### config.mk
export PLATFORM = ihp-sg13g2
export DESIGN_NAME = fifo_pack_writer
export DESIGN_NICKNAME = d
export VERILOG_FILES = /design/src/rtl/collector_pkg.sv /design/src/rtl/pack_word_queue.sv /design/src/rtl/fifo_pack_writer.sv
export SDC_FILE = /design/constraint.sdc
export NUM_CORES = 1
export LEC_CHECK = 0
export BUFFER_PORTS_ARGS = -buffer_cell sg13g2_buf_2
export CORE_UTILIZATION = 30
export DETAILED_ROUTE_END_ITERATION = 12
export GPL_TIMING_DRIVEN = 0
export PLACE_DENSITY_LB_ADDON = 0.15
export SLEW_MARGIN = 15
export SYNTH_ARGS = -nofsm -noshare
export SYNTH_HDL_FRONTEND = slang
export SYNTH_SLANG_ARGS = --single-unit
export TNS_END_PERCENT = 20
### constraint.sdc
create_clock -name WR_CLK -period 1.85 [get_ports WR_CLK]
set_input_delay 0.37 -clock WR_CLK [delete_from_list [all_inputs] [get_ports WR_CLK]]
set_output_delay 0.37 -clock WR_CLK [all_outputs]
set_load 0.02 [all_outputs]
### src/rtl/collector_pkg.sv
// Shared definitions for the data-collector write path: FSM states, data widths
// and the default pad byte.
package collector_pkg;

   localparam int WORD_W = 16;
   localparam int BYTE_W = 8;

   localparam logic [BYTE_W-1:0] DEFAULT_PAD_BYTE = 8'h00;

   typedef enum logic [1:0] {
      IDLE    = 2'd0,
      STROBE  = 2'd1,
      RECOVER = 2'd2
   } wr_state_t;

endpackage

### src/rtl/pack_word_queue.sv
// Small word queue between the byte packer and the FIFO write FSM. Push and pop
// in the same cycle are both honoured, even when the queue is full.
module pack_word_queue
   import collector_pkg::*;
#(
   parameter int QUEUE_DEPTH = 4
) (
   input  logic              clock,
   input  logic              reset,
   input  logic              push,
   input  logic [WORD_W-1:0] push_data,
   input  logic              pop,
   output logic [WORD_W-1:0] head,
   output logic              empty,
   output logic              full
);

   localparam int AW = $clog2(QUEUE_DEPTH);

   // The extra pointer bit separates the full case from the empty case.
   logic [AW:0]       wptr;
   logic [AW:0]       rptr;
   logic [WORD_W-1:0] mem [QUEUE_DEPTH];
   logic              do_push;
   logic              do_pop;

   assign empty   = (wptr == rptr);
   assign full    = (wptr[AW] != rptr[AW]) && (wptr[AW-1:0] == rptr[AW-1:0]);
   assign do_pop  = pop && !empty;
   assign do_push = push && (!full || do_pop);
   assign head    = mem[rptr[AW-1:0]];

   always_ff @(posedge clock or negedge reset) begin
      if (!reset) begin
         wptr <= '0;
         rptr <= '0;
      end else begin
         if (do_push) wptr <= wptr + {{AW{1'b0}}, 1'b1};
         if (do_pop)  rptr <= rptr + {{AW{1'b0}}, 1'b1};
      end
   end

   always_ff @(posedge clock) begin
      if (do_push) mem[wptr[AW-1:0]] <= push_data;
   end

endmodule

### src/rtl/fifo_pack_writer.sv
// Packs a byte stream MSB-first into 16-bit words and feeds them to the
// collector FIFO as one-cycle WR_EN pulses with DIN held stable.
module fifo_pack_writer
   import collector_pkg::*;
#(
   parameter logic [BYTE_W-1:0] PAD_BYTE    = DEFAULT_PAD_BYTE,
   parameter int                QUEUE_DEPTH = 4
) (
   input  logic              WR_CLK,
   input  logic              reset,
   input  logic [BYTE_W-1:0] BYTE_IN,
   input  logic              BYTE_VALID,
   input  logic              FLUSH,
   input  logic              CLR_ERR,
   input  logic              FULL,
   output logic [WORD_W-1:0] DIN,
   output logic              WR_EN,
   output logic              BUSY,
   output logic              OVERFLOW,
   output logic [WORD_W-1:0] WORD_COUNT
);

   wr_state_t         state;
   wr_state_t         state_nxt;
   logic              half;
   logic              half_nxt;
   logic [BYTE_W-1:0] hi_byte;
   logic [BYTE_W-1:0] hi_nxt;
   logic              push;
   logic [WORD_W-1:0] push_data;
   logic              start;
   logic              drop;
   logic [WORD_W-1:0] q_head;
   logic              q_empty;
   logic              q_full;

   pack_word_queue #(.QUEUE_DEPTH(QUEUE_DEPTH)) u_queue (
      .clock     (WR_CLK),
      .reset     (reset),
      .push      (push),
      .push_data (push_data),
      .pop       (start),
      .head      (q_head),
      .empty     (q_empty),
      .full      (q_full)
   );

   // A byte arriving with FLUSH is taken first; a lone first byte is padded.
   always_comb begin
      push      = 1'b0;
      push_data = {hi_byte, BYTE_IN};
      half_nxt  = half;
      hi_nxt    = hi_byte;
      if (BYTE_VALID) begin
         if (half) begin
            push     = 1'b1;
            half_nxt = 1'b0;
         end else if (FLUSH) begin
            push      = 1'b1;
            push_data = {BYTE_IN, PAD_BYTE};
         end else begin
            hi_nxt   = BYTE_IN;
            half_nxt = 1'b1;
         end
      end else if (FLUSH && half) begin
         push      = 1'b1;
         push_data = {hi_byte, PAD_BYTE};
         half_nxt  = 1'b0;
      end
   end

   always_comb begin
      state_nxt = state;
      start     = 1'b0;
      case (state)
         IDLE, RECOVER: begin
            if (!q_empty && !FULL) begin
               start     = 1'b1;
               state_nxt = STROBE;
            end else begin
               state_nxt = IDLE;
            end
         end
         STROBE:  state_nxt = RECOVER;
         default: state_nxt = IDLE;
      endcase
   end

   assign drop = push && q_full && !start;
   assign BUSY = half || !q_empty || (state != IDLE);

   always_ff @(posedge WR_CLK or negedge reset) begin
      if (!reset) state <= IDLE;
      else        state <= state_nxt;
   end

   always_ff @(posedge WR_CLK or negedge reset) begin
      if (!reset) begin
         half       <= 1'b0;
         hi_byte    <= '0;
         DIN        <= '0;
         WR_EN      <= 1'b0;
         OVERFLOW   <= 1'b0;
         WORD_COUNT <= '0;
      end else begin
         half    <= half_nxt;
         hi_byte <= hi_nxt;
         WR_EN   <= start;
         if (start) begin
            DIN        <= q_head;
            WORD_COUNT <= WORD_COUNT + 16'd1;
         end
         if (drop)         OVERFLOW <= 1'b1;
         else if (CLR_ERR) OVERFLOW <= 1'b0;
      end
   end

endmodule

Yosys cells after proc, flatten, opt, wreduce, memory -nomap -nowiden
Memory sizes are Yosys's and may differ from the RTL's. A register that Yosys moved wholly into a read port is not among the register bits.
Index checks and enable logic that the tools add are counted.
- output and inout bits: 35
- bits in writable memories: 64
- memories: 1
- input bits: 14
- register bits after elaboration: 35
- reduce and logical (&&, ||, !) cells: 21
- equal/unequal tests: 5
- bitwise operators: 2
- add/subtract/negate cells: 3
- mux-type cells: 20
- memories (memory ; words ; width ; rd ports ; clocked after Yosys merged registers in ; write ports ; line ; RTL):
    u_queue.mem ; 4 ; 16 ; 1 ; 1 ; 1 ; pack_word_queue.sv:23 ; logic [WORD_W-1:0] mem [QUEUE_DEPTH];
- operator list (operator ; count):
    $mux 16 ; 3
    $add 16x1->16 const B ; 1
    $mux 1 ; 15
    $mux 8 ; 1
    $logic_and 1x1->1 ; 7
    $add 3x1->3 const B ; 2
    $reduce_bool 2->1 ; 3
    $logic_not 1->1 ; 5
    $pmux 2 s2 ; 1
    $eq 3x3->1 ; 1
    $logic_or 1x1->1 ; 3
    $reduce_and 3->1 ; 1
    $eq 2x1->1 const B ; 1
    $eq 2x2->1 ; 1
    $eq 2x2->1 const B ; 1
    $logic_not 2->1 ; 1
    $not 1->1 ; 2
    $reduce_or 2->1 ; 1
    $ne 1x1->1 ; 1

Logic depth before layout (Yosys ltp)
- word-level depth: 10
- gate-level depth with buffers: 8
- mapped depth without buffers: 4

Hierarchy
Synthesis repeated with hierarchy kept, for this count alone.
- cell total of the unflattened synthesis: 335
- area, all modules: 9168.2 µm²
- modules (own cells, without submodules) (module ; cells each ; area each (µm²) ; instances ; seq. area each (µm²)):
    pack_word_queue ; 188 ; 5697.2 ; 1 ; 3429.2
    fifo_pack_writer ; 147 ; 3470.9 ; 1 ; 2155.5

Worst setup path after synthesis
Ideal clock, no wire load.
- path kind: register -> output
- from: register u_queue.rptr[1]
- to: output BUSY
- setup slack: 0.572 ns
- stages on the path, launching flop included: 7
- arrival time: 0.908 ns
- required time: 1.480 ns
- cells stage by stage: dfrbpq_1 > buf_16 > xnor2_1 > nand3b_1 > buf_4 > buf_2 > or4_1
- word-level cells in the longest chain between the ends: 4
- RTL lines (what ; line ; RTL):
    start, declared ; pack_word_queue.sv:22 ; logic [AW:0] rptr;
    start signal, assigned ; pack_word_queue.sv:39 ; if (do_pop) rptr <= rptr + {{AW{1'b0}}, 1'b1};
    $eq 3x3->1 ; pack_word_queue.sv:27 ; assign empty = (wptr == rptr);
    $logic_not 1->1 ; fifo_pack_writer.sv:90 ; assign BUSY = half || !q_empty || (state != IDLE);
    $logic_or 1x1->1 (2 in series) ; fifo_pack_writer.sv:90 ;
    end, declared ; fifo_pack_writer.sv:18 ; output logic BUSY,
No other way between the ends.

Worst setup path in the final report
- from: register u_queue.wptr[0]
- to: output BUSY
- word-level cells in the longest chain between the ends: 4
- RTL lines (what ; line ; RTL):
    start, declared ; pack_word_queue.sv:21 ; logic [AW:0] wptr;
    start signal, assigned ; pack_word_queue.sv:38 ; if (do_push) wptr <= wptr + {{AW{1'b0}}, 1'b1};
    $eq 3x3->1 ; pack_word_queue.sv:27 ;
    $logic_not 1->1 ; fifo_pack_writer.sv:90 ;
    $logic_or 1x1->1 (2 in series) ; fifo_pack_writer.sv:90 ;
No other way between the ends.

==> metrics <==
Worst Hold Path Cells 2; P_int 0.00908 W; count leader, synth dfrbpq_1; worst slew margin relative to its limit 83.8%; Setup WS pre-CTS -572 ps; Mapped Cells between 300 and 400; post-route minimum period 1710 ps; reg-to-reg endpoint DIN[15]$_DFFE_PN0P_; initial antenna violation count 0; failing checks max-fanout violations; Root Buffer buf_8; Clock Skew between 5 and 6 ps; total CTS buffers 49; first-pass GRT wire length 26100 um; Tightest Hold Check Type in2reg; compound-cell area share of the yosys netlist 0.347%; Leak Pwr 1260 nW; setup TNS 0 ps; fin util 39.6%; vias in the first global route 3477; Required @ worst endpoint 1480 ps; register bit total from synthesis between 100 and 150; # rows 46; post-DP HPWL 12600 um; I/O pin count a little under 50; synth-to-layout area growth 29.2%; switching pwr roughly 0.0025 W; initial core utilization 30.7%; full die area 45000 um^2; CTS sink count roughly 110; core area between 30000 and 40000 um^2; pwr/cell area 947 nW/um^2; fill count 1829; first-pass detailed-route iteration total 4; Sequential Power Share between 40% and 50%; Worst setup SP type flip-flop; Final Max Slew Viols 0; max-fanout violation count 1; reg-to-reg setup timing slack 170 ps; die width 212 um; Synth cell types 28; Tap Cells 0; Gate power share 24.3%; Worst Reg-to-Reg Cells 11; RSZ-0062 raised after global routing false; Synth Area per Inst 27.8 um^2; H-tree Lvls 5; outcome complete, but fails checks; Worst Setup End Kind primary output; Mapped Area 9420 um^2; simple-gate share of the synthesized area approximately 5.8%; top fanout value on the critical path 5; CTS tree built; largest net degree at the start of global routing 17; DR vias 3106; Fmax 585 MHz; leading area contributor after synthesis dfrbpq_1; clk slew on worst S/H paths around 20 ps; Worst Setup EP BUSY; CP arrival ~1300 ps; share of cells above drive strength 1 22.1%; Avg Vias per Cell 5.73; DRT Wirelength 17300 um; Initial DRC Count 88; final setup margin 141 ps; mux contribution to synthesized area 25.0%; GP Congestion 0.460; Clk Latency, worst-skew pair 360 ps; ys flop type dfrbpq_1; final setup vio count 0; reg2reg start u_queue.wptr[0]$_DFFE_PN0P_; Detail Route Antenna Nets 0; NumNets Final 544; number of buffers inserted by port buffering 48; antenna cells 0; largest family of logic cells by synthesized area multiplexers; clock power share between 30% and 40%; post-synthesis xor/xnor area fraction 4.00%; VDD IR max roughly 0.0083 V; die height 212 um; crit path from u_queue.wptr[0]$_DFFE_PN0P_; Synth area leaders dfrbpq_1, mux2_1, mux4_1, xnor2_1, buf_16; post-synth top area share 59.3%; hold_sp CLR_ERR; sequential area share after synthesis 59.3%; Yosys warnings 1; drt wl/cell roughly 32 um; Total GRT Usage 5.35%; synth cell count leaders dfrbpq_1, mux2_1, xnor2_1; sw frac 21.3%; Clock Tree Buf Depth 3; Slew @ Worst Pin 406 ps; gr ovfl total 0; hold_ws about 160 ps; crit share post-route 92.4%; Setup Crit Path Kind reg2out; Final Hold Viols 0; Post-route DRC 0; MaxCap Viol Count 0
power by group through the flow:
stage	logic, W	clock network (W)	registers [W]
final	0.00281	0.00358	0.00515
after global routing	0.00303	0.00376	0.00524
after CTS	0.00293	0.00362	0.00517
after detailed placement	0.00272	0	0.00518
after global placement	0.00261	0	0.00517
after floorplan	0.00189	0	0.00520
critical path, stage by stage, from the launching register on:
cell and delay, ps:
dfrbpq_1 180, buf_8 80, xnor2_1 90, nand3b_1 110, buf_4 110, buf_16 80, buf_16 70, or4_1 170
buf_8 90
how the worst min path moves through the flow:
| stage | end | slack [ps] |
|---|---|---|
| floorplan | state[1]$_DFF_PN0_ | 220 |
| global placement | state[1]$_DFF_PN0_ | 240 |
| detailed placement | state[1]$_DFF_PN0_ | 240 |
| CTS | OVERFLOW$_DFFE_PN0P_ | 140 |
| global route | OVERFLOW$_DFFE_PN0P_ | 140 |
| finish | OVERFLOW$_DFFE_PN0P_ | 160 |
logic make-up (layout without fill, tap and decap cells):
group	Yosys count	after routing
and+or+nand+nor	54	54
DFF	114	114
muxes	112	112
other	1	64
xor gates and xnor gates	26	26
buffers and inverters	29	169
AOI/OAI and AO/OA	3	3
state kept, by name, summed over array words and instances, names as in the netlist:
signal,cells
DIN,16
OVERFLOW,1
WORD_COUNT,16
WR_EN,1
half,1
hi_byte,8
state,1
u_queue.mem,64
u_queue.rptr,3
u_queue.wptr,3
through the flow:
step	total power [W]	instances	instance area, um^2
floorplan	0.00709	402	9880
global placement	0.00778	450	10300
detailed placement	0.00790	473	10500
CTS	0.0117	538	12200
global route	0.0120	542	12200
finish	0.0115	542	12200
area by class of cell:
| class | instances | area, um^2 | area share [%] |
|---|---|---|---|
| Buffer | 21 | 445 | 3.65 |
| Clock buffer | 49 | 1500 | 12.4 |
| Clock inverter | 14 | 76.2 | 0.626 |
| Inverter | 6 | 32.7 | 0.268 |
| Multi-Input combinational cell | 195 | 3310 | 27.2 |
| Sequential cell | 114 | 5590 | 45.9 |
| Tie cell | 64 | 464 | 3.82 |
| Timing Repair Buffer | 79 | 755 | 6.20 |
cell usage in the layout (no fill, tap or decap), types with 16 or more instances in the layout:
cell,instances
inv_1,20
buf_8,41
dfrbpq_1,112
mux2_1,96
xnor2_1,24
nand4_1,16
mux4_1,16
tiehi,64
buf_16,22
buf_2,51
buf_1,32
what timing repair did:
item	in CTS	in global routing
gates resized for setup	18	2
hold endpoints to repair	0	0
setup buffers	3	6
hold buffers	0	0
pin swaps	2	4
setup endpoints to repair	50	1
routing by layer:
metal | routed length [um] | global-route usage [%] | vias to the layer above
Metal1 | - | - | 1675
Metal2 | 9240 | 12.8 | 1417
Metal3 | 7970 | 8.97 | 14
Metal4 | 100 | 0 | 0
Metal5 | 0 | 0 | -
No activity file was read; power rests on OpenSTA's default activity.
